The PDK used here is IHP SG13G2 with a modified .lib file: the timing, capacitance and power values were changed, while the .lef, .gds and wire RC files are unchanged. All results below are for the modified .lib, and differ from what the original PDK gives.

===== src/rtl/div_pkg.sv =====
// Shared types and constants for the multi-cycle divider.
// Special-case results are built here so every width gets the same encoding.
package div_pkg;

    typedef enum logic [1:0] {
        IDLE = 2'd0,
        ITER = 2'd1,
        FIX  = 2'd2
    } divState_t;

    localparam int MAX_WIDTH = 64;

    typedef struct packed {
        logic [MAX_WIDTH-1:0] quot;
        logic [MAX_WIDTH-1:0] rem;
    } specialResult_t;

    // Overflow gives quotient = -2^(width-1), remainder 0; divide-by-zero gives all ones.
    // The divide-by-zero remainder is the live dividend, so rem is only meaningful for overflow.
    function automatic specialResult_t specialResult(input int unsigned width, input logic isOverflow);
        specialResult_t res;
        res.rem = '0;
        if (isOverflow) begin
            res.quot = {{(MAX_WIDTH-1){1'b0}}, 1'b1} << (width - 1);
        end else begin
            res.quot = {MAX_WIDTH{1'b1}} >> (MAX_WIDTH - width);
        end
        return res;
    endfunction

endpackage


===== src/rtl/division_sequencer_ovfdetect.sv =====
// Flags the one signed operand pair whose quotient does not fit: -2^(width-1) / -1.
module divisionOverflowDetectionBlock #(
    parameter int width = 32
) (
    input  logic [width-1:0] i_dividend,
    input  logic [width-1:0] i_divisor,
    output logic             o_overflow
);

    logic [width-1:0] w_mostNegative;

    assign w_mostNegative = {1'b1, {(width-1){1'b0}}};
    assign o_overflow     = (i_dividend == w_mostNegative) && (i_divisor == {width{1'b1}});

endmodule


===== src/rtl/division_sequencer.sv =====
// Radix-2 restoring divider: special cases resolve at accept, all others
// take width iterations plus one sign-fixup cycle.
module division_sequencer
    import div_pkg::*;
#(
    parameter int width = 32
) (
    input  logic             clk,
    input  logic             rst_n,
    input  logic             start,
    input  logic             isSigned,
    input  logic [width-1:0] dividend,
    input  logic [width-1:0] divisor,
    output logic             ready,
    output logic             done,
    output logic [width-1:0] quotient,
    output logic [width-1:0] remainder,
    output logic             divByZero,
    output logic             overflow
);

    localparam int CW = $clog2(width);
    localparam specialResult_t OVF_RES  = specialResult(width, 1'b1);
    localparam specialResult_t ZERO_RES = specialResult(width, 1'b0);

    divState_t        r_state;
    divState_t        w_nextState;
    logic [CW-1:0]    r_count;
    logic [width:0]   r_partRem;
    logic [width-1:0] r_quoShift;
    logic [width-1:0] r_divisorMag;
    logic             r_negQuo;
    logic             r_negRem;
    logic             r_done;
    logic [width-1:0] r_quotient;
    logic [width-1:0] r_remainder;
    logic             r_divByZero;
    logic             r_overflow;

    logic             w_detOverflow;
    logic             w_overflow;
    logic             w_divZero;
    logic             w_dividendNeg;
    logic             w_divisorNeg;
    logic [width-1:0] w_dividendMag;
    logic [width-1:0] w_divisorMag;
    logic [width+1:0] w_shifted;
    logic [width+1:0] w_trial;
    logic             w_trialOk;

    divisionOverflowDetectionBlock #(
        .width(width)
    ) u_ovfDetect (
        .i_dividend(dividend),
        .i_divisor (divisor),
        .o_overflow(w_detOverflow)
    );

    assign w_overflow    = isSigned && w_detOverflow;
    assign w_divZero     = (divisor == '0);
    assign w_dividendNeg = isSigned && dividend[width-1];
    assign w_divisorNeg  = isSigned && divisor[width-1];
    assign w_dividendMag = w_dividendNeg ? -dividend : dividend;
    assign w_divisorMag  = w_divisorNeg ? -divisor : divisor;

    // Two extra bits above the partial remainder so the trial's sign bit is an exact borrow.
    assign w_shifted = {r_partRem, r_quoShift[width-1]};
    assign w_trial   = w_shifted - {2'b00, r_divisorMag};
    assign w_trialOk = ~w_trial[width+1];

    always_comb begin
        w_nextState = r_state;
        case (r_state)
            IDLE: begin
                if (start && !w_divZero && !w_overflow) begin
                    w_nextState = ITER;
                end
            end
            ITER: begin
                if (r_count == '0) begin
                    w_nextState = FIX;
                end
            end
            FIX:     w_nextState = IDLE;
            default: w_nextState = IDLE;
        endcase
    end

    always_ff @(posedge clk) begin
        if (!rst_n) begin
            r_state      <= IDLE;
            r_count      <= '0;
            r_partRem    <= '0;
            r_quoShift   <= '0;
            r_divisorMag <= '0;
            r_negQuo     <= 1'b0;
            r_negRem     <= 1'b0;
            r_done       <= 1'b0;
            r_quotient   <= '0;
            r_remainder  <= '0;
            r_divByZero  <= 1'b0;
            r_overflow   <= 1'b0;
        end else begin
            r_state <= w_nextState;
            r_done  <= 1'b0;
            case (r_state)
                IDLE: begin
                    if (start) begin
                        if (w_divZero) begin
                            r_quotient  <= ZERO_RES.quot[width-1:0];
                            r_remainder <= dividend;
                            r_divByZero <= 1'b1;
                            r_overflow  <= 1'b0;
                            r_done      <= 1'b1;
                        end else if (w_overflow) begin
                            r_quotient  <= OVF_RES.quot[width-1:0];
                            r_remainder <= OVF_RES.rem[width-1:0];
                            r_divByZero <= 1'b0;
                            r_overflow  <= 1'b1;
                            r_done      <= 1'b1;
                        end else begin
                            // Visible results stay untouched until the fixup edge.
                            r_negRem     <= w_dividendNeg;
                            r_negQuo     <= w_dividendNeg ^ w_divisorNeg;
                            r_quoShift   <= w_dividendMag;
                            r_divisorMag <= w_divisorMag;
                            r_partRem    <= '0;
                            r_count      <= CW'(width - 1);
                        end
                    end
                end
                ITER: begin
                    r_partRem  <= w_trialOk ? w_trial[width:0] : w_shifted[width:0];
                    r_quoShift <= {r_quoShift[width-2:0], w_trialOk};
                    r_count    <= r_count - CW'(1);
                end
                FIX: begin
                    r_quotient  <= r_negQuo ? -r_quoShift : r_quoShift;
                    r_remainder <= r_negRem ? -r_partRem[width-1:0] : r_partRem[width-1:0];
                    r_divByZero <= 1'b0;
                    r_overflow  <= 1'b0;
                    r_done      <= 1'b1;
                end
                default: ;
            endcase
        end
    end

    assign ready     = (r_state == IDLE);
    assign done      = r_done;
    assign quotient  = r_quotient;
    assign remainder = r_remainder;
    assign divByZero = r_divByZero;
    assign overflow  = r_overflow;

endmodule


===== config.mk =====
export PLATFORM = ihp-sg13g2
export DESIGN_NAME = division_sequencer
export DESIGN_NICKNAME = d
export VERILOG_FILES = /design/src/rtl/div_pkg.sv /design/src/rtl/division_sequencer_ovfdetect.sv /design/src/rtl/division_sequencer.sv
export SDC_FILE = /design/constraint.sdc
export NUM_CORES = 1
export LEC_CHECK = 0
export BUFFER_PORTS_ARGS = -buffer_cell sg13g2_buf_2
export CAP_MARGIN = 10
export CORE_UTILIZATION = 42
export CTS_CLUSTER_SIZE = 6
export DETAILED_ROUTE_END_ITERATION = 10
export LIB_FILES = /design/modified/sg13g2_stdcell_typ_1p20V_25C.lib
export PLACE_DENSITY = 0.6
export SKIP_CTS_REPAIR_TIMING = 1
export SLEW_MARGIN = 20
export SYNTH_ARGS = -nofsm -noshare
export SYNTH_HDL_FRONTEND = slang
export SYNTH_SLANG_ARGS = --single-unit

===== constraint.sdc =====
create_clock -name clk -period 7.3 [get_ports clk]
set_input_delay 0.73 -clock clk [delete_from_list [all_inputs] [get_ports clk]]
set_output_delay 0.73 -clock clk [all_outputs]
set_load 0.01 [all_outputs]

===== ihp-sg13g2_excerpts/config.mk =====
# Some lines of ihp-sg13g2/config.mk
# A value set with ?= is a default, which the design's own settings replace.
export DONT_USE_CELLS += \
sg13g2_lgcp_1 \
sg13g2_sighold \
sg13g2_slgcp_1 \
sg13g2_dfrbp_2
export IO_PLACER_V ?= Metal2
export IO_PLACER_H ?= Metal3
export MIN_ROUTING_LAYER    ?= Metal2
export MAX_ROUTING_LAYER    ?= Metal5

===== ihp-sg13g2_excerpts/tech.lef =====
# Some lines of ihp-sg13g2/lef/sg13g2_tech.lef
LAYER Metal2
  TYPE ROUTING ;
  DIRECTION VERTICAL ;
  PITCH 0.48 ;
  WIDTH 0.20 ;
END Metal2
LAYER Metal3
  TYPE ROUTING ;
  DIRECTION HORIZONTAL ;
  PITCH 0.42 ;
  WIDTH 0.20 ;
END Metal3
LAYER Metal4
  TYPE ROUTING ;
  DIRECTION VERTICAL ;
  PITCH 0.48 ;
  WIDTH 0.20 ;
END Metal4
LAYER Metal5
  TYPE ROUTING ;
  DIRECTION HORIZONTAL ;
  PITCH 0.42 ;
  WIDTH 0.20 ;
END Metal5
# Some lines of ihp-sg13g2/lef/sg13g2_stdcell.lef
SITE CoreSite
  CLASS CORE ;
  SIZE 0.48 BY 3.78 ;
END CoreSite

===== ihp-sg13g2_excerpts/setRC.tcl =====
# Some lines of ihp-sg13g2/setRC.tcl
# kohm/um and pF/um, for estimates until the routed wires are extracted.
set_layer_rc -layer Metal2 -resistance 2.53519E-03 -capacitance 1.69121E-04
set_layer_rc -layer Metal3 -resistance 1.54329E-03 -capacitance 1.82832E-04
set_layer_rc -layer Metal4 -resistance 6.31424E-04 -capacitance 1.66454E-04
set_layer_rc -layer Metal5 -resistance 6.84051E-04 -capacitance 8.57431E-05
set_wire_rc -signal -resistance 2.07259E-03 -capacitance 1.73072E-04
set_wire_rc -clock -resistance 2.48603E-03 -capacitance 1.44812E-04

===== ihp-sg13g2_excerpts/modified/cells.lib =====
/* modified .lib: these are not the original PDK's values */
/* An excerpt, not the whole library; the values are the modified ones that the flow read. Cells:
   for some kinds of gate, the type with the most instances after synthesis (run 1). It also covers
   part of the worst setup path after synthesis (run 1). Some of that path's arcs have their delay
   table, with only the index points near the path's slews and loads. Where several tables fit an
   arc's edges, the slowest sets its delay; tables that set no delay on this path are left out. The
   other tables are samples, cut to their first index points. Other cells, attributes and tables are
   omitted. */
/* /design/modified/sg13g2_stdcell_typ_1p20V_25C.lib (modified) */
library (sg13g2_stdcell_typ_1p20V_25C) {
  delay_model : table_lookup;
  capacitive_load_unit (1,pf);
  leakage_power_unit : "1pW";
  time_unit : "1ns";
  voltage_unit : "1V";
  nom_voltage : 1.2;
  power_lut_template (POWER_7x7ds1) {
    variable_1 : input_transition_time;
    variable_2 : total_output_net_capacitance;
  }
  lu_table_template (TIMING_DELAY_7x7ds1) {
    variable_1 : input_net_transition;
    variable_2 : total_output_net_capacitance;
  }
  power_lut_template (passive_POWER_7x1ds1) {
    variable_1 : input_transition_time;
  }
  cell (sg13g2_a21oi_1) {
    area : 9.072;
    cell_leakage_power : 111.043;
    pin (Y) {
      direction : "output";
      function : "!((A1*A2)+B1)";
      internal_power () {
        related_pin : "B1";
        rise_power (POWER_7x7ds1) {
          index_1 ("0.0186, 0.0966");
          index_2 ("0.001, 0.0234, 0.039");
          values ( \
            "0.00339536, 0.00407281, 0.00401031", \
            "0.00330536, 0.00369602, 0.00376873" \
          );
        }
      }
    }
    pin (A1) {
      direction : "input";
      capacitance : 0.00244128;
    }
    pin (A2) {
      direction : "input";
      capacitance : 0.00247009;
    }
    pin (B1) {
      direction : "input";
      capacitance : 0.00233141;
    }
  }
  cell (sg13g2_a21oi_2) {
    area : 14.5152;
    pin (Y) {
      direction : "output";
      function : "!((A1*A2)+B1)";
      timing () {
        related_pin : "B1";
        timing_sense : negative_unate;
        timing_type : combinational;
        when : "(A1 * !A2)";
        cell_rise (TIMING_DELAY_7x7ds1) {
          index_1 ("0.0186, 0.0966");
          index_2 ("0.001, 0.0468");
          values ( \
            "0.047837, 0.210866", \
            "0.0786046, 0.252796" \
          );
        }
      }
    }
    pin (A1) {
      direction : "input";
      capacitance : 0.00470856;
    }
    pin (A2) {
      direction : "input";
      capacitance : 0.00492503;
    }
    pin (B1) {
      direction : "input";
      capacitance : 0.00456849;
    }
  }
  cell (sg13g2_and2_1) {
    area : 9.072;
    cell_leakage_power : 172.013;
    pin (X) {
      direction : "output";
      function : "(A*B)";
    }
    pin (A) {
      direction : "input";
      capacitance : 0.00183064;
    }
    pin (B) {
      direction : "input";
      capacitance : 0.00182601;
    }
  }
  cell (sg13g2_and4_1) {
    area : 14.5152;
    pin (X) {
      direction : "output";
      function : "(A*B*C*D)";
      timing () {
        related_pin : "D";
        timing_sense : positive_unate;
        timing_type : combinational;
        cell_rise (TIMING_DELAY_7x7ds1) {
          index_1 ("0.0186, 0.0966, 0.174, 0.3294, 0.6408");
          index_2 ("0.001, 0.0234, 0.039");
          values ( \
            "0.201123, 0.320422, 0.38598", \
            "0.241371, 0.361221, 0.426597", \
            "0.270932, 0.392288, 0.457648", \
            "0.316378, 0.441638, 0.508146", \
            "0.384261, 0.516496, 0.584693" \
          );
        }
      }
    }
    pin (A) {
      direction : "input";
      capacitance : 0.00170623;
    }
    pin (B) {
      direction : "input";
      capacitance : 0.00179697;
    }
    pin (C) {
      direction : "input";
      capacitance : 0.00179366;
    }
    pin (D) {
      direction : "input";
      capacitance : 0.00179939;
    }
  }
  cell (sg13g2_buf_1) {
    area : 7.2576;
    cell_leakage_power : 118.039;
    pin (X) {
      direction : "output";
      function : "A";
    }
    pin (A) {
      direction : "input";
      capacitance : 0.00226339;
    }
  }
  cell (sg13g2_buf_8) {
    area : 23.5872;
    pin (X) {
      direction : "output";
      function : "A";
      timing () {
        related_pin : "A";
        timing_sense : positive_unate;
        timing_type : combinational;
        cell_rise (TIMING_DELAY_7x7ds1) {
          index_1 ("0.0186, 0.0966");
          index_2 ("0.001, 0.1872");
          values ( \
            "0.0536356, 0.123563", \
            "0.0899314, 0.160987" \
          );
        }
      }
    }
    pin (A) {
      direction : "input";
      capacitance : 0.00856578;
    }
  }
  cell (sg13g2_dfrbpq_1) {
    area : 48.9888;
    cell_leakage_power : 449.254;
    pin (Q) {
      direction : "output";
      function : "IQ";
      timing () {
        related_pin : "CLK";
        timing_sense : non_unate;
        timing_type : rising_edge;
        cell_rise (TIMING_DELAY_7x7ds1) {
          index_1 ("0.0186, 0.0966, 0.174");
          index_2 ("0.001, 0.0234");
          values ( \
            "0.178196, 0.252574", \
            "0.221027, 0.29606", \
            "0.250289, 0.325185" \
          );
        }
      }
    }
    pin (CLK) {
      direction : "input";
      capacitance : 0.0026035;
      internal_power () {
        rise_power (passive_POWER_7x1ds1) {
          index_1 ("0.0186, 0.0966");
          values ( \
            "0.0117096, 0.0113001" \
          );
        }
      }
    }
    pin (D) {
      direction : "input";
      capacitance : 0.00133444;
    }
    pin (RESET_B) {
      direction : "input";
      capacitance : 0.00478146;
    }
    ff (IQ,IQN) {
      clear : "RESET_B'";
      clocked_on : "CLK";
      next_state : "D";
    }
  }
  cell (sg13g2_inv_1) {
    area : 5.4432;
    cell_leakage_power : 97.655;
    pin (Y) {
      direction : "output";
      function : "!(A)";
      timing () {
        related_pin : "A";
        timing_sense : negative_unate;
        timing_type : combinational;
        cell_rise (TIMING_DELAY_7x7ds1) {
          index_1 ("0.0186, 0.0966");
          index_2 ("0.001, 0.0234, 0.039");
          values ( \
            "0.0246776, 0.101876, 0.153764", \
            "0.0478001, 0.152855, 0.20681" \
          );
        }
      }
    }
    pin (A) {
      direction : "input";
      capacitance : 0.00217926;
    }
  }
  cell (sg13g2_mux2_1) {
    area : 18.144;
    cell_leakage_power : 229.095;
    pin (X) {
      direction : "output";
      function : "(!S*A0)+(S*A1)";
      timing () {
        related_pin : "A0";
        timing_sense : positive_unate;
        timing_type : combinational;
        cell_rise (TIMING_DELAY_7x7ds1) {
          index_1 ("0.0186, 0.0966");
          index_2 ("0.001, 0.0234, 0.039");
          values ( \
            "0.1112, 0.2106, 0.27308", \
            "0.161187, 0.261055, 0.32367" \
          );
        }
      }
    }
    pin (A0) {
      direction : "input";
      capacitance : 0.00216883;
    }
    pin (A1) {
      direction : "input";
      capacitance : 0.00225;
    }
    pin (S) {
      direction : "input";
      capacitance : 0.00393924;
    }
  }
  cell (sg13g2_nand2_1) {
    area : 7.2576;
    cell_leakage_power : 116.181;
    pin (Y) {
      direction : "output";
      function : "!(A*B)";
    }
    pin (A) {
      direction : "input";
      capacitance : 0.00219331;
    }
    pin (B) {
      direction : "input";
      capacitance : 0.00226337;
    }
  }
  cell (sg13g2_nand4_1) {
    area : 10.8864;
    pin (Y) {
      direction : "output";
      function : "!(A*B*C*D)";
      timing () {
        related_pin : "D";
        timing_sense : negative_unate;
        timing_type : combinational;
        cell_fall (TIMING_DELAY_7x7ds1) {
          index_1 ("0.0186, 0.0966, 0.174");
          index_2 ("0.001, 0.0234, 0.039");
          values ( \
            "0.0837859, 0.263499, 0.387273", \
            "0.109882, 0.292885, 0.417024", \
            "0.127765, 0.31657, 0.441253" \
          );
        }
      }
    }
    pin (A) {
      direction : "input";
      capacitance : 0.00218198;
    }
    pin (B) {
      direction : "input";
      capacitance : 0.00228786;
    }
    pin (C) {
      direction : "input";
      capacitance : 0.00230209;
    }
    pin (D) {
      direction : "input";
      capacitance : 0.0022795;
    }
  }
  cell (sg13g2_nor2_1) {
    area : 7.2576;
    cell_leakage_power : 132.678;
    pin (Y) {
      direction : "output";
      function : "!(A+B)";
    }
    pin (A) {
      direction : "input";
      capacitance : 0.00291905;
    }
    pin (B) {
      direction : "input";
      capacitance : 0.0028023;
    }
  }
  cell (sg13g2_nor4_2) {
    area : 21.7728;
    pin (Y) {
      direction : "output";
      function : "!(A+B+C+D)";
      timing () {
        related_pin : "A";
        timing_sense : negative_unate;
        timing_type : combinational;
        cell_rise (TIMING_DELAY_7x7ds1) {
          index_1 ("0.0186, 0.0966, 0.174");
          index_2 ("0.001, 0.0468");
          values ( \
            "0.179038, 0.621644", \
            "0.220023, 0.663513", \
            "0.246836, 0.694963" \
          );
        }
      }
    }
    pin (A) {
      direction : "input";
      capacitance : 0.00552852;
    }
    pin (B) {
      direction : "input";
      capacitance : 0.00548847;
    }
    pin (C) {
      direction : "input";
      capacitance : 0.00544518;
    }
    pin (D) {
      direction : "input";
      capacitance : 0.00531261;
    }
  }
  cell (sg13g2_o21ai_1) {
    area : 9.072;
    cell_leakage_power : 141.837;
    pin (Y) {
      direction : "output";
      function : "!((A1+A2)*B1)";
      timing () {
        related_pin : "B1";
        timing_sense : negative_unate;
        timing_type : combinational;
        when : "(!A1 * A2)";
        cell_fall (TIMING_DELAY_7x7ds1) {
          index_1 ("0.0186, 0.0966");
          index_2 ("0.001, 0.0234, 0.039");
          values ( \
            "0.0271739, 0.111625, 0.16882", \
            "0.0456736, 0.146765, 0.204821" \
          );
        }
      }
    }
    pin (A1) {
      direction : "input";
      capacitance : 0.0028321;
    }
    pin (A2) {
      direction : "input";
      capacitance : 0.0028061;
    }
    pin (B1) {
      direction : "input";
      capacitance : 0.00269609;
    }
  }
  cell (sg13g2_or2_1) {
    area : 9.072;
    cell_leakage_power : 112.597;
    pin (X) {
      direction : "output";
      function : "(A+B)";
      timing () {
        related_pin : "A";
        timing_sense : positive_unate;
        timing_type : combinational;
        cell_rise (TIMING_DELAY_7x7ds1) {
          index_1 ("0.0186, 0.0966");
          index_2 ("0.001, 0.0234, 0.039");
          values ( \
            "0.0868047, 0.188405, 0.255292", \
            "0.144037, 0.246443, 0.313412" \
          );
        }
      }
    }
    pin (A) {
      direction : "input";
      capacitance : 0.00261688;
    }
    pin (B) {
      direction : "input";
      capacitance : 0.00243495;
    }
  }
  cell (sg13g2_tiehi) {
    area : 7.2576;
    cell_leakage_power : 52.8402;
    pin (L_HI) {
      direction : "output";
      function : "1";
    }
  }
  cell (sg13g2_xnor2_1) {
    area : 14.5152;
    cell_leakage_power : 194.767;
    pin (Y) {
      direction : "output";
      function : "!(A^B)";
      timing () {
        related_pin : "A";
        timing_sense : non_unate;
        timing_type : combinational;
        cell_rise (TIMING_DELAY_7x7ds1) {
          index_1 ("0.0186, 0.0966");
          index_2 ("0.001, 0.0234, 0.039");
          values ( \
            "0.055484, 0.190143, 0.281874", \
            "0.0835766, 0.222955, 0.315057" \
          );
        }
      }
      internal_power () {
        related_pin : "B";
        rise_power (POWER_7x7ds1) {
          index_1 ("0.0186, 0.0966, 0.174");
          index_2 ("0.001, 0.0234, 0.039");
          values ( \
            "0.0117729, 0.011724, 0.0114569", \
            "0.0112739, 0.0115072, 0.0114505", \
            "0.0112821, 0.0115278, 0.0114464" \
          );
        }
      }
    }
    pin (A) {
      direction : "input";
      capacitance : 0.00539692;
    }
    pin (B) {
      direction : "input";
      capacitance : 0.00488478;
    }
  }
}

# results with the modified .lib
## Word-level counts from Yosys, hierarchy flattened

Index checks and enable logic that the tools add are counted.

| storage, ports and cells | value |
|---|---|
| flip-flop bits (word level) | 173 |
| bits in latches | 0 |
| bits in writable memories | 0 |
| bits in read-only memories | 0 |
| output and inout bits | 68 |
| logic and storage cells | 89 |
| memories | 0 |

| cells by class | value |
|---|---|
| $add $sub $neg | 6 |
| $mul | 0 |
| divide/modulo/power cells | 0 |
| magnitude comparators | 0 |
| eq/ne operators | 10 |
| shifts and indexed selects | 0 |
| mux-type cells | 40 |
| bitwise gates (word level) | 4 |
| reductions and logical operators | 17 |

Operators by type and width:

| kind | count |
|---|---|
| two-way mux 32 bit | 13 |
| case mux 32 bit (2 select lines) | 3 |
| two-way mux 33 bit | 4 |
| negator 32 bit | 4 |
| case mux 33 bit (2 select lines) | 1 |
| equality test 32 bit, second input constant | 2 |
| subtractor 34 x 32 -> 34 bit | 1 |
| logical NOT 32 bit | 1 |
| two-way mux 5 bit | 3 |
| case mux 5 bit (2 select lines) | 1 |
| two-way mux 1 bit | 9 |
| != test 2 bit, second input constant | 4 |
| AND reduction 4 bit | 2 |
| logical AND 1 bit | 6 |
| case mux 1 bit (2 select lines) | 3 |
| logical NOT 5 bit | 1 |
| subtractor 5 x 1 -> 5 bit, second input constant | 1 |
| two-way mux 2 bit | 2 |
| case mux 2 bit (2 select lines) | 1 |
| nonzero test 2 bit | 2 |
| != test 3 x 1 -> 1 bit, second input constant | 1 |
| inverter 1 bit | 3 |
| AND reduction 3 bit | 1 |
| equality test 2 x 1 -> 1 bit, second input constant | 1 |
| 6 further kinds | 7 |

## Logic depth before layout (Yosys ltp)

Gate-level depths: netlist (run 1).

| depth | value |
|---|---|
| depth in word-level cells | 7 |
| depth in mapped cells | 23 |

## Hierarchy

A second synthesis (run 1) with hierarchy kept.

| unflattened totals | value |
|---|---|
| cells, all modules | 1612 |
| area, all modules | 22201.6 µm² |

Modules (own cells, without submodules):

| module | instances | cells an instance | area an instance (µm²) | sequential area each (µm²) |
|---|---|---|---|---|
| division_sequencer | 1 | 1586 | 21927.7 | 8475.1 |
| divisionOverflowDetectionBlock | 1 | 26 | 274.0 | 0.0 |

## Least setup slack after synthesis (run 1)

Ideal clock, no wire load.

| timing | value |
|---|---|
| kind | input-to-reg |
| start point | input port divisor[0] |
| end point | register r_partRem[26] |
| arrival | 3.321 ns |
| data required time | 7.153 ns |
| slack | 3.833 ns |
| cell stages on the path | 22 |
| buffers on the path | 9 |
| cell sequence | buf_4 nor4_2 and4_1 buf_2 and4_1 buf_2 nand4_1 buf_2 nor3_2 nor2b_2 buf_4 and4_1 buf_2 nand2b_2 buf_8 nor3_2 buf_8 nor2_2 buf_4 o21ai_1 a21oi_2 nor2b_1 |

| on the way | value |
|---|---|
| longest elaborated chain between the ends | 5 |

RTL lines:

| element | line | source |
|---|---|---|
| from (decl) | division_sequencer.sv:13 | `input logic [width-1:0] divisor,` |
| equality test 32 bit | division_sequencer_ovfdetect.sv:13 | `assign o_overflow = (i_dividend == w_mostNegative) && (i_divisor == {width{1'b1}});` |
| logical AND 1 bit | division_sequencer_ovfdetect.sv:13 |  |
| logical AND 1 bit | division_sequencer.sv:59 | `assign w_overflow = isSigned && w_detOverflow;` |
| != test 2 bit (no source line) | n/a |  |
| AND reduction 4 bit (no source line) (*) | n/a |  |
| to (signal assigned) | division_sequencer.sv:133 | `r_partRem <= w_trialOk ? w_trial[width:0] : w_shifted[width:0];` |
| to (decl) | division_sequencer.sv:29 | `logic [width:0] r_partRem;` |

Every way passes the cells marked *; elsewhere a longest branch is shown, timed or not.
A chain may end at the register's enable or synchronous reset.

## Worst setup path in the final report (run 1)

| timing | value |
|---|---|
| start point | input port divisor[0] |
| end point | register r_divisorMag[19] |

| on the way | value |
|---|---|
| longest elaborated chain between the ends | 5 |

RTL lines:

| element | line | source |
|---|---|---|
| branches (longest 5 deep; another with negator 32 bit) | n/a |  |
| to (signal assigned) | division_sequencer.sv:126 | `r_divisorMag <= w_divisorMag;` |
| to (decl) | division_sequencer.sv:31 | `logic [width-1:0] r_divisorMag;` |

Several ways; the timed one is not identified.

## Cells and area after synthesis (run 1), for the excerpt's cell types

Instances and area:

| cell | count | area of all instances (µm²) |
|---|---|---|
| nor2_1 | 235 | 1705.5 |
| a21oi_1 | 213 | 1932.3 |
| dfrbpq_1 | 173 | 8475.1 |
| nand2_1 | 166 | 1204.8 |
| o21ai_1 | 158 | 1433.4 |
| buf_1 | 143 | 1037.8 |
| xnor2_1 | 136 | 1974.1 |
| inv_1 | 80 | 435.5 |
| nand4_1 | 22 | 239.5 |
| and2_1 | 18 | 163.3 |
| or2_1 | 12 | 108.9 |
| nor4_2 | 11 | 239.5 |
| buf_8 | 10 | 235.9 |
| and4_1 | 5 | 72.6 |
| mux2_1 | 4 | 72.6 |
| a21oi_2 | 2 | 29.0 |
| tiehi | 1 | 7.3 |
| types not in the excerpt (21) | 388 | 4312.0 |
| all cells | 1777 | 23678.9 |

## Cell delays on the worst setup path before layout (run 1)

Ideal clock, no wire load.

| launch | value |
|---|---|
| kind | input-to-reg |
| input arrival | 0.7300 ns |

Arcs:

| cell | timing arc | edges | input slew (ns) | load (pF) | arc delay (ns) | output arrival (ns) |
|---|---|---|---|---|---|---|
| buf_4 | A -> X | fall -> fall | 0.0000 | 0.0156 | 0.0611 | 0.7911 |
| nor4_2 | A -> Y | fall -> rise | 0.0254 | 0.0066 | 0.2367 | 1.0277 |
| and4_1 | D -> X | rise -> rise | 0.1894 | 0.0027 | 0.2845 | 1.3122 |
| buf_2 | A -> X | rise -> rise | 0.0563 | 0.0071 | 0.0802 | 1.3924 |
| and4_1 | D -> X | rise -> rise | 0.0272 | 0.0027 | 0.2144 | 1.6068 |
| buf_2 | A -> X | rise -> rise | 0.0542 | 0.0076 | 0.0800 | 1.6868 |
| nand4_1 | D -> Y | rise -> fall | 0.0281 | 0.0026 | 0.0996 | 1.7865 |
| buf_2 | A -> X | fall -> fall | 0.0705 | 0.0101 | 0.0936 | 1.8801 |
| nor3_2 | B -> Y | fall -> rise | 0.0292 | 0.0055 | 0.1421 | 2.0222 |
| nor2b_2 | B_N -> Y | rise -> rise | 0.1279 | 0.0039 | 0.2178 | 2.2400 |
| buf_4 | A -> X | rise -> rise | 0.0596 | 0.0138 | 0.0992 | 2.3392 |
| and4_1 | A -> X | rise -> rise | 0.0316 | 0.0027 | 0.1799 | 2.5191 |
| buf_2 | A -> X | rise -> rise | 0.0549 | 0.0084 | 0.0815 | 2.6006 |
| nand2b_2 | A_N -> Y | rise -> rise | 0.0296 | 0.0087 | 0.0858 | 2.6864 |
| buf_8 | A -> X | rise -> rise | 0.0479 | 0.0261 | 0.0768 | 2.7632 |
| nor3_2 | C -> Y | rise -> fall | 0.0267 | 0.0084 | 0.0534 | 2.8166 |
| buf_8 | A -> X | fall -> fall | 0.0568 | 0.0268 | 0.0868 | 2.9034 |
| nor2_2 | B -> Y | fall -> rise | 0.0257 | 0.0039 | 0.0673 | 2.9707 |
| buf_4 | A -> X | rise -> rise | 0.0599 | 0.0194 | 0.1038 | 3.0744 |
| o21ai_1 | B1 -> Y | rise -> fall | 0.0366 | 0.0044 | 0.0451 | 3.1195 |
| a21oi_2 | B1 -> Y | fall -> rise | 0.0448 | 0.0022 | 0.0626 | 3.1820 |
| nor2b_1 | B_N -> Y | rise -> rise | 0.0475 | 0.0013 | 0.1388 | 3.3209 |

| end of the path | value |
|---|---|
| arrival | 3.3209 ns |
| data required time | 7.1534 ns |
| slack | 3.8326 ns |

# results with the modified .lib
==> metrics.yaml, run 1 <==
slew_headroom: 0.7047
status: "complete, but fails checks"
synth-compound-area-share: 0.1782
place_ws_ps: 2970
portBuffers: 135
ios: 136
drive_above_1_share: 0.1115
die_y_um: 272.4
p_total_mw: 3.345
fanout_violations: 1
cts_buffers: 49
grt_pass1_wl_mm: 79.71
ys.flop_type: "dfrbpq_1"
timing.clock.skew_ps: 7.581
regArea_um2: 8475
cp-end-kind: "flip-flop"
post-route-util: 0.4785
drc_errors: 0
cp_data_required_time_ps: 7510
grt_use_total: 0.09022
grt_pass1_vias: 12042
initial_core_util: 0.4261
cts_tree: "done"
num-nets-final: 2101
fp.dieW_um: 272.4
final_cell_mix: "235 x nor2_1, 213 x a21oi_1, 173 x dfrbpq_1, 173 x tiehi, 166 x nand2_1"
worst_slew_pin_slew_ps: 740.5
report.final.slew_viol_count: 0
setup_violations: 0
antenna_cells: 0
violations: "fanout limit"
min_delay_path_depth: 2
hpwl_mm: 41.55
synth-seq-cells: 173
root_buffer: "buf_8"
fill_cells: 3428
vias_per_cell: 5.830
antenna_found_initial: 0
r2r_setup_slack_ps: 3560
p_leak_nw: 1805
synth_xor_xnor_area_share: 0.1097
postSynthCellCount: 1777
ys_warn_count: 1
routed_wl_mm: 51.28
rsz0062_at_grt: "false"
cp-start-kind: "input port"
drtAntennaViolNets: 0
fp-row-count: 62
peakVddDrop_uv: 2576
finalSetupTns_ps: 0
grt_max_degree: 17
multi_input_area_um2: 12670
period_needed_ps: 3911
synth.distinct_cells: 38
grt_overflow: 0
hp-start: "remainder[0]"
cp_max_fo: 8
n_tap_cell: 0
drt_iter0_markers: 631
wl_per_cell_um: 25.09
finalWorstSetupSlack_ps: 3389
final_common_cell: "nor2_1"
first_pass_iters: 5
gp_congestion: 0.5111
mappedNetlistArea_um2: 23680
finalHoldViolCount: 0
fmax_mhz: 255.7
synthToLayoutAreaGrowth_pct: 12.30
htreeDepth: 5
cts_sinks: 173
synthMuxAreaShare: 0.003065
synth_comb_area_leader: "simple AND/OR/NAND/NOR gates"
crit_arrival_ps: 4120
num_vias: 11917
die_area_um2: 74230
path_class: "input port to flip-flop"
p_per_area_nw_per_um2: 125.8
core-area_um2: 55570
cap_violations: 0
rr_startpoint: "r_partRem[16]"
timing.final.crit_share: 0.5358
r2r-end: "r_partRem[3]"
yosysSeqAreaShare: 0.3579
hold_path_end: "remainder[0]"
syn_avg_cell_area_um2: 13.33
clkTransAtPathRegs_ps: 30
r2r.worst_path.cells: 15
cts_buffer_depth: 3
clk-insertion-delay-late_ps: 360
hp-class: "flip-flop to flip-flop"
synth-simple-area-share: 0.2441
## worst max-delay path, cell delays in order
cell and delay [ps]:
buf_2 80, nor4_2 290, and4_1 340, and4_1 280
nand4_1 230, nor3_2 220, nor2b_2 320, and4_1 400
nand2b_2 200, nor2_2 190, nand2b_1 230, buf_1 170
buf_1 160, nor2_1 110, a21oi_1 100, nor2_1 70
## synthesized netlist by cell type (22+ instances only)
cell type,instances,area [um2]
nand3_1,36,326.6
buf_4,27,391.9
nand2_1,166,1205
xor2_1,43,624.2
nand2b_1,34,308.4
nor2b_1,41,372.0
buf_2,46,417.3
nand4_1,22,239.5
xnor2_1,136,1974
inv_1,80,435.5
a21oi_1,213,1932
a22oi_1,22,238.7
a221oi_1,36,522.5
o21ai_1,158,1433
buf_1,143,1038
nor2_1,235,1706
dfrbpq_1,173,8475
nor3_1,51,462.7
## cells by family (layout without fill, tap and decap cells)
group	Yosys count	in the layout
buffers and inverters	307	402
muxes	4	4
AOI/OAI and AO/OA	436	436
xor gates and xnor gates	179	179
and+or+nand+nor	677	677
DFF	173	173
other	1	173
## how the worst max path moves through the flow
stage / start / depth (start not counted) / end
2_1_floorplan: divisor[0] / 22 / r_partRem[26]
3_3_place_gp: divisor[0] / 16 / r_divisorMag[6]
3_5_place_dp: divisor[0] / 16 / r_divisorMag[11]
4_1_cts: divisor[0] / 16 / r_divisorMag[4]
5_1_grt: divisor[0] / 16 / r_divisorMag[13]
6_report: divisor[0] / 16 / r_divisorMag[19]
## layout make-up
class	count	share of cell area
inverters	81	0.01665
multi-input cells	1296	0.4765
clock buffers	62	0.06100
flip-flops and latches	173	0.3187
repair buffers	259	0.07990
tie cells	173	0.04722
## where the power goes
part | total [mW] | internal [mW] | switching [mW]
clock network | 1.09 | 0.759 | 0.329
logic | 0.745 | 0.386 | 0.359
registers | 1.51 | 1.45 | 0.0577
## state kept, by name (all words and copies together), names as in the netlist
name,count
divByZero,1
done,1
overflow,1
quotient,32
r_count,5
r_divisorMag,32
r_negQuo,1
r_negRem,1
r_partRem,33
r_quoShift,32
r_state,2
remainder,32
## routing by layer
metal   wire (um)  global-route usage
Metal5          0                   0
Metal4       1374            0.001615
Metal3      23920              0.1531
Metal2      25990              0.2114
## metrics by stage
step	instance area, um2	std cells	hold slack [ps]
3_5_place_dp	24970	1982	340.1
5_1_grt	26590	2044	371.2
3_3_place_gp	24970	1982	342.0
4_1_cts	26590	2044	348.6
6_report	26590	2044	345.4
2_1_floorplan	24930	1949	319.3
Note: power is estimated with default switching activity, not from simulation.
==> run 2: changes to the inputs <==
--- a/config.mk
+++ b/config.mk
@@ -11,7 +11,7 @@
 export CTS_CLUSTER_SIZE = 6
 export DETAILED_ROUTE_END_ITERATION = 10
 export LIB_FILES = /design/modified/sg13g2_stdcell_typ_1p20V_25C.lib
-export PLACE_DENSITY = 0.6
+export PLACE_DENSITY = 0.63
 export SKIP_CTS_REPAIR_TIMING = 1
 export SLEW_MARGIN = 20
 export SYNTH_ARGS = -nofsm -noshare
==> constraint.sdc (replaced) <==
create_clock -name clk -period 3.2 [get_ports clk]
set_input_delay 0.32 -clock clk [delete_from_list [all_inputs] [get_ports clk]]
set_output_delay 0.32 -clock clk [all_outputs]
set_load 0.01 [all_outputs]
# results with the modified .lib
==> run 2 against run 1 <==
The flow still finishes with violations (fanout limit). Non-clock buffer count grew 80. Core utilization grew 1.4 points. Via count grew 3.2%. Sequential share of layout area shrank 0.90 points. Worst setup slack lost 3100 ps. Global-route usage is essentially flat. Die area is the same.
==> metrics.yaml, run 2 (same netlist as run 1, synthesis figures left out) <==
cp-end-kind: "flip-flop"
fill_cells: 3394  # -0.99%
final_cell_mix: "235 x nor2_1, 213 x a21oi_1, 179 x buf_1"
slew_headroom: 0.7689  # +0.06422
drtAntennaViolNets: 0  # unchanged
timing.final.crit_share: 0.9214
timing.clock.skew_ps: 9.750  # +2.169 ps
r2r_setup_slack_ps: 250  # -3310 ps
num-nets-final: 2181  # +3.8%
cts_sinks: 173  # unchanged
hpwl_mm: 42.15  # +1.4%
num_vias: 12300  # +3.2%
fanout_violations: 1  # unchanged
path_class: "flip-flop to flip-flop"
period_needed_ps: 2949
finalHoldViolCount: 0  # unchanged
pwr-share-comb: 0.238  # +0.015
grt_overflow: 0  # unchanged
status: "complete, but fails checks"
die_area_um2: 74230  # unchanged
multi_input_area_um2: 12680  # +0.10%
antenna_found_initial: 0  # unchanged
wl_per_cell_um: 24.44  # -2.6%
finalSetupTns_ps: 0  # unchanged
wl_metal4_mm: 1.484  # +8.0%
routed_wl_mm: 51.90  # +1.2%
grt_use_total: 0.09059  # +0.0003729
setup_violations: 0  # unchanged
rsz0062_at_grt: "true"
first_pass_iters: 4  # -1
dr_wl_metal3_mm: 24.12  # +0.84%
regArea_um2: 8475  # unchanged
antenna_cells: 0  # unchanged
fp-row-count: 62  # unchanged
n_tap_cell: 0  # unchanged
placed_cells: 2056  # +3.7%
p_seq_frac: 0.443  # -0.009
cts_tree: "done"
final-instance-count-excl-fill: 2124  # +3.9%
peakVddDrop_uv: 9683  # +280%
startpoint: "r_divisorMag[0]"
cap_violations: 0  # unchanged
grt_pass1_vias: 12234  # +1.6%
drt_iter0_markers: 651  # +3.2%
core-area_um2: 55570  # unchanged
clkTransAtPathRegs_ps: 30  # about the same
clk-insertion-delay-late_ps: 360  # about the same
ios: 136  # unchanged
synthToLayoutAreaGrowth_pct: 15.55
finalWorstSetupSlack_ps: 251.4  # -3137 ps
switching_share: 0.2216  # -0.001142
drc_errors: 0  # unchanged
power_switching_mw: 1.715  # +130%
crit_arrival_ps: 3150  # -970 ps
cp_max_fo: 8  # unchanged
power.share.clock: 0.318  # -0.008
cts_buffer_depth: 3  # unchanged
vias_per_cell: 5.791  # -0.67%
fp.dieW_um: 272.4  # unchanged
p_leak_nw: 1770  # -1.9%
grt_max_degree: 17  # unchanged
p_per_area_nw_per_um2: 282.9  # +120%
report.final.slew_viol_count: 0  # unchanged
rr_startpoint: "r_divisorMag[0]"
cp-start-kind: "flip-flop"
cts_buffers: 49  # unchanged
final_common_cell: "nor2_1"
gp_congestion: 0.5133  # +0.43%
hp-start: "isSigned"
crit_path_end: "r_partRem[28]"
htreeDepth: 5  # unchanged
violations: "fanout limit"
regMostFlops: "r_partRem"
largest_reg_flops: 33  # unchanged
grt_pass1_wl_mm: 80.47  # +0.95%
drive_above_1_share: 0.1201  # +0.008511
portBuffers: 135  # unchanged
hp-class: "input port to flip-flop"
drt-metal2-wl_mm: 26.28  # +1.1%
place_ws_ps: -126.8  # -3097 ps
initial_core_util: 0.4261  # unchanged
r2r.worst_path.cells: 15  # unchanged
r2r-end: "r_partRem[28]"
worst_slew_pin_slew_ps: 579.4  # -161.0 ps
fmax_mhz: 339.1
internal_power_mw: 6.024  # +130%
cp_data_required_time_ps: 3400  # -4110 ps
die_y_um: 272.4  # unchanged
root_buffer: "buf_8"
==> run 2: worst min path at each step <==
| stage | to | slack [ps] | cells past startpoint |
|---|---|---|---|
| 2_1_floorplan | r_divisorMag[0] | 320 | 2 |
| 3_3_place_gp | r_state[1] | 340 | 1 |
| 3_5_place_dp | remainder[28] | 340 | 2 |
| 4_1_cts | remainder[31] | 210 | 3 |
| 5_1_grt | remainder[31] | 210 | 3 |
| 6_report | r_negQuo | 230 | 3 |
==> run 2: metal layers <==
layer,global-route usage,up-vias,share of wire
Metal1,-,6501,-
Metal4,0.0005767,2,0.029
Metal2,0.2145,5553,0.51
Metal3,0.1528,244,0.46
Metal5,0,-,0.00029
==> run 2: area by class of cell <==
cell class,instances,area share
clock buffers,62,0.05928
tie cells,173,0.04589
inverters,81,0.01618
multi-input cells,1296,0.4636
flip-flops and latches,173,0.3097
repair buffers,339,0.1054
==> run 2: per-stage QoR <==
stage	util	power [mW]	hold WS (ps)	cell area, um2
detailed placement	0.4621	5.261	341.7	25680
CTS	0.4913	7.735	207.7	27300
global route	0.4924	8.063	214.1	27360
floorplan	-	4.917	319.3	24930
global placement	0.4621	5.227	336.9	25680
finish	0.4924	7.741	225.3	27360
==> run 2: power groups by stage <==
stage / clock [mW] / sequential, mW / combinational, mW
finish: 2.46 / 3.43 / 1.84
global route: 2.58 / 3.45 / 2.03
CTS: 2.49 / 3.43 / 1.81
detailed placement: 0 / 3.46 / 1.80
global placement: 0 / 3.45 / 1.77
floorplan: 0 / 3.37 / 1.55
==> run 2: worst max-delay path: stages (launching register included) <==
cell	delay (ps)
dfrbpq_1	230
nor2b_2	240
a221oi_1	190
o21ai_1	170
a21oi_1	130
nor3_2	260
a21oi_2	160
buf_1	130
a221oi_1	180
buf_1	200
a21oi_1	80
a221oi_1	210
a21oi_1	150
nor3_1	240
xnor2_1	140
a21oi_1	90
==> run 3: changes to the inputs <==
--- a/config.mk
+++ b/config.mk
@@ -5,13 +5,14 @@
 export SDC_FILE = /design/constraint.sdc
 export NUM_CORES = 1
 export LEC_CHECK = 0
-export BUFFER_PORTS_ARGS = -buffer_cell sg13g2_buf_2
 export CAP_MARGIN = 10
+export CORE_ASPECT_RATIO = 0.6
 export CORE_UTILIZATION = 42
 export CTS_CLUSTER_SIZE = 6
 export DETAILED_ROUTE_END_ITERATION = 10
+export DONT_BUFFER_PORTS = 1
 export LIB_FILES = /design/modified/sg13g2_stdcell_typ_1p20V_25C.lib
-export PLACE_DENSITY = 0.63
+export PLACE_DENSITY = 0.6
 export SKIP_CTS_REPAIR_TIMING = 1
 export SLEW_MARGIN = 20
 export SYNTH_ARGS = -nofsm -noshare
# results with the modified .lib
==> run 3 against run 2 <==
The flow still finishes with violations (fanout limit). Sequential power hardly changed. Maximum frequency is 6.1% lower. Combinational power hardly changed. Global-route usage is 0.22 points higher. Clock skew hardly changed. Worst setup slack worse by 190 ps. First-iteration DRC count is 35% lower. Cell count is 5.8% lower. Clock power is 39% higher. Core utilization is 0.78 points lower. Worst hold slack worse by 97 ps. Critical endpoint is now remainder[30].
==> metrics.yaml, run 3 (same netlist as run 1, synthesis figures left out) <==
ios: 136  # unchanged
slew_headroom: 0.8014  # +0.03249
htreeDepth: 5  # unchanged
internal_power_mw: 6.819  # +13%
drive_above_1_share: 0.06450  # -0.05556
crit_path_cell_trace: "nor4_2, nand4_1, buf_2, nor4_2, buf_2, nand4_1, buf_4, nor3_2, buf_2, nand4_1, buf_4, nor4_2, nand2_2, nor2_2, a21oi_2, xnor2_1, a221oi_1, nor2_1"
cap_violations: 0  # unchanged
grt_max_degree: 35  # +18
report.final.slew_viol_count: 0  # unchanged
cts_buffers: 49  # unchanged
cts_buffer_depth: 3  # unchanged
period_needed_ps: 3139  # +190.8 ps
hold_path_end: "quotient[7]"
whs_ps: 127.8  # -97.48 ps
cp-end-kind: "flip-flop"
n_tap_cell: 0  # unchanged
p_leak_nw: 1811  # +2.3%
drt_iter0_markers: 424  # -35%
r2r.worst_path.cells: 18  # +3
clk-insertion-delay-late_ps: 290  # -70 ps
wl_per_cell_um: 26.61  # +8.9%
core-area_um2: 55560  # about the same
antenna_cells: 0  # unchanged
path_depth: 18  # +3
cp-start-kind: "flip-flop"
finalHoldViolCount: 0  # unchanged
first_pass_iters: 5  # +1
routed_wl_mm: 53.21  # +2.5%
hp-start: "rst_n"
min_delay_path_depth: 2  # -1
p_per_area_nw_per_um2: 321.5  # +14%
antenna_found_initial: 0  # unchanged
final_cell_mix: "235 x nor2_1, 211 x a21oi_1, 184 x buf_1"
rsz0062_at_grt: "true"
num-nets-final: 2057  # -5.7%
fp-row-count: 48  # -23%
regMostFlops: "r_partRem"
gp_congestion: 0.5590  # +8.9%
drc_errors: 0  # unchanged
portBuffers: 0  # -100%
crit_arrival_ps: 3260  # +110 ps
cts_sinks: 173  # unchanged
die_area_um2: 74770  # +0.73%
vias_per_cell: 5.926  # +2.3%
grt_pass1_wl_mm: 81.89  # +1.8%
cp_max_fo: 4  # -4
r2r-end: "remainder[30]"
timing.clock.skew_ps: 9.298  # -0.4517 ps
grt_overflow: 0  # unchanged
status: "complete, but fails checks"
fmax_mhz: 318.5  # -6.1%
hp-class: "input port to flip-flop"
fanout_violations: 1  # unchanged
cts_tree: "done"
initial_core_util: 0.4262  # about the same
cp_data_required_time_ps: 3320  # -80 ps
root_buffer: "buf_16"
drtAntennaViolNets: 0  # unchanged
switching_share: 0.2121  # -0.009556
largest_reg_flops: 33  # unchanged
hpwl_mm: 43.44  # +3.1%
num_vias: 11851  # -3.7%
grt_pass1_vias: 12118  # -0.95%
path_class: "flip-flop to flip-flop"
slowest_stage: "a221oi_1"
violations: "fanout limit"
grt_use_total: 0.09282  # +0.002228
clkTransAtPathRegs_ps: 20  # about the same
power.share.clock: 0.395  # +0.077
timing.final.crit_share: 0.9810  # +0.05961
die_y_um: 218.9  # -20%
fp.dieW_um: 341.5  # +25%
cp_top_family: "simple AND/OR/NAND/NOR gates"
worst_slew_pin_slew_ps: 498.0  # -81.48 ps
finalWorstSetupSlack_ps: 60.66  # -190.8 ps
place_ws_ps: -71.16  # +55.60 ps
peakVddDrop_uv: 9970  # +3.0%
setup_violations: 0  # unchanged
power_switching_mw: 1.836  # +7.0%
pwr-share-comb: 0.209  # -0.029
max_stage_delay_ps: 300  # +40 ps
synthToLayoutAreaGrowth_pct: 13.70
fill_cells: 3361  # -0.97%
critPathBufInv: 5  # +3
rr_startpoint: "r_partRem[3]"
final_common_cell: "nor2_1"
p_seq_frac: 0.397  # -0.046
r2r_setup_slack_ps: 60  # -190 ps
-- run 3: layer usage --
metal   wire (um)  global-route usage  vias to the layer above
Metal5          0                   0                        -
Metal4       1300            0.001827                        0
Metal3      27240              0.1744                      206
Metal2      24670              0.1962                     5363
Metal1          -                   -                     6282
-- run 3: power groups by stage --
| stage | sequential [mW] | clock, mW | combinational, mW |
|---|---|---|---|
| after floorplan | 3.37 | 0 | 1.55 |
| after global placement | 3.45 | 0 | 1.73 |
| after CTS | 3.43 | 3.44 | 1.77 |
| after global routing | 3.45 | 3.54 | 1.99 |
| after detailed placement | 3.45 | 0 | 1.76 |
| final | 3.43 | 3.41 | 1.81 |
-- run 3: layout make-up --
| type | instances | area [um2] | area share |
|---|---|---|---|
| Clock buffer | 62 | 2341 | 0.08693 |
| Inverter | 81 | 442.7 | 0.01644 |
| Timing Repair Buffer | 215 | 1713 | 0.06362 |
| Sequential cell | 173 | 8479 | 0.3149 |
| Multi-Input combinational cell | 1296 | 12690 | 0.4715 |
| Tie cell | 173 | 1256 | 0.04663 |
-- run 3: metrics by stage --
step | cells | power (mW) | TNS, ps | utilization | area [um2]
CTS | 1988 | 8.640 | 0 | 0.4824 | 26800
global placement | 1926 | 5.181 | 0 | 0.4402 | 24460
global route | 2000 | 8.978 | -449.1 | 0.4846 | 26920
floorplan | 1949 | 4.917 | 0 | - | 24930
finish | 2000 | 8.656 | 0 | 0.4846 | 26920
detailed placement | 1926 | 5.210 | -744.0 | 0.4402 | 24460
-- run 3: worst reg2reg max path: stages, from the launching register on --
cell and delay [ps]:
dfrbpq_2 210, nor4_2 270, nand4_1 140, buf_2 110, nor4_2 200, buf_2 130
nand4_1 120, buf_4 110, nor3_2 120, buf_2 130, nand4_1 170, buf_4 120
nor4_2 230, nand2_2 100, nor2_2 150, a21oi_2 100, xnor2_1 120, a221oi_1 300
nor2_1 150
-- run 3: worst max path at each step --
| stage | endpoint | slack, ps | startpoint |
|---|---|---|---|
| 6_report | remainder[30] | 60 | r_partRem[3] |
| 5_1_grt | remainder[29] | -170 | r_partRem[3] |
| 4_1_cts | r_partRem[0] | 40 | r_partRem[7] |
| 3_5_place_dp | r_quoShift[6] | -70 | divisor[0] |
| 3_3_place_gp | r_quoShift[5] | 60 | divisor[0] |
| 2_1_floorplan | r_partRem[26] | 140 | divisor[0] |
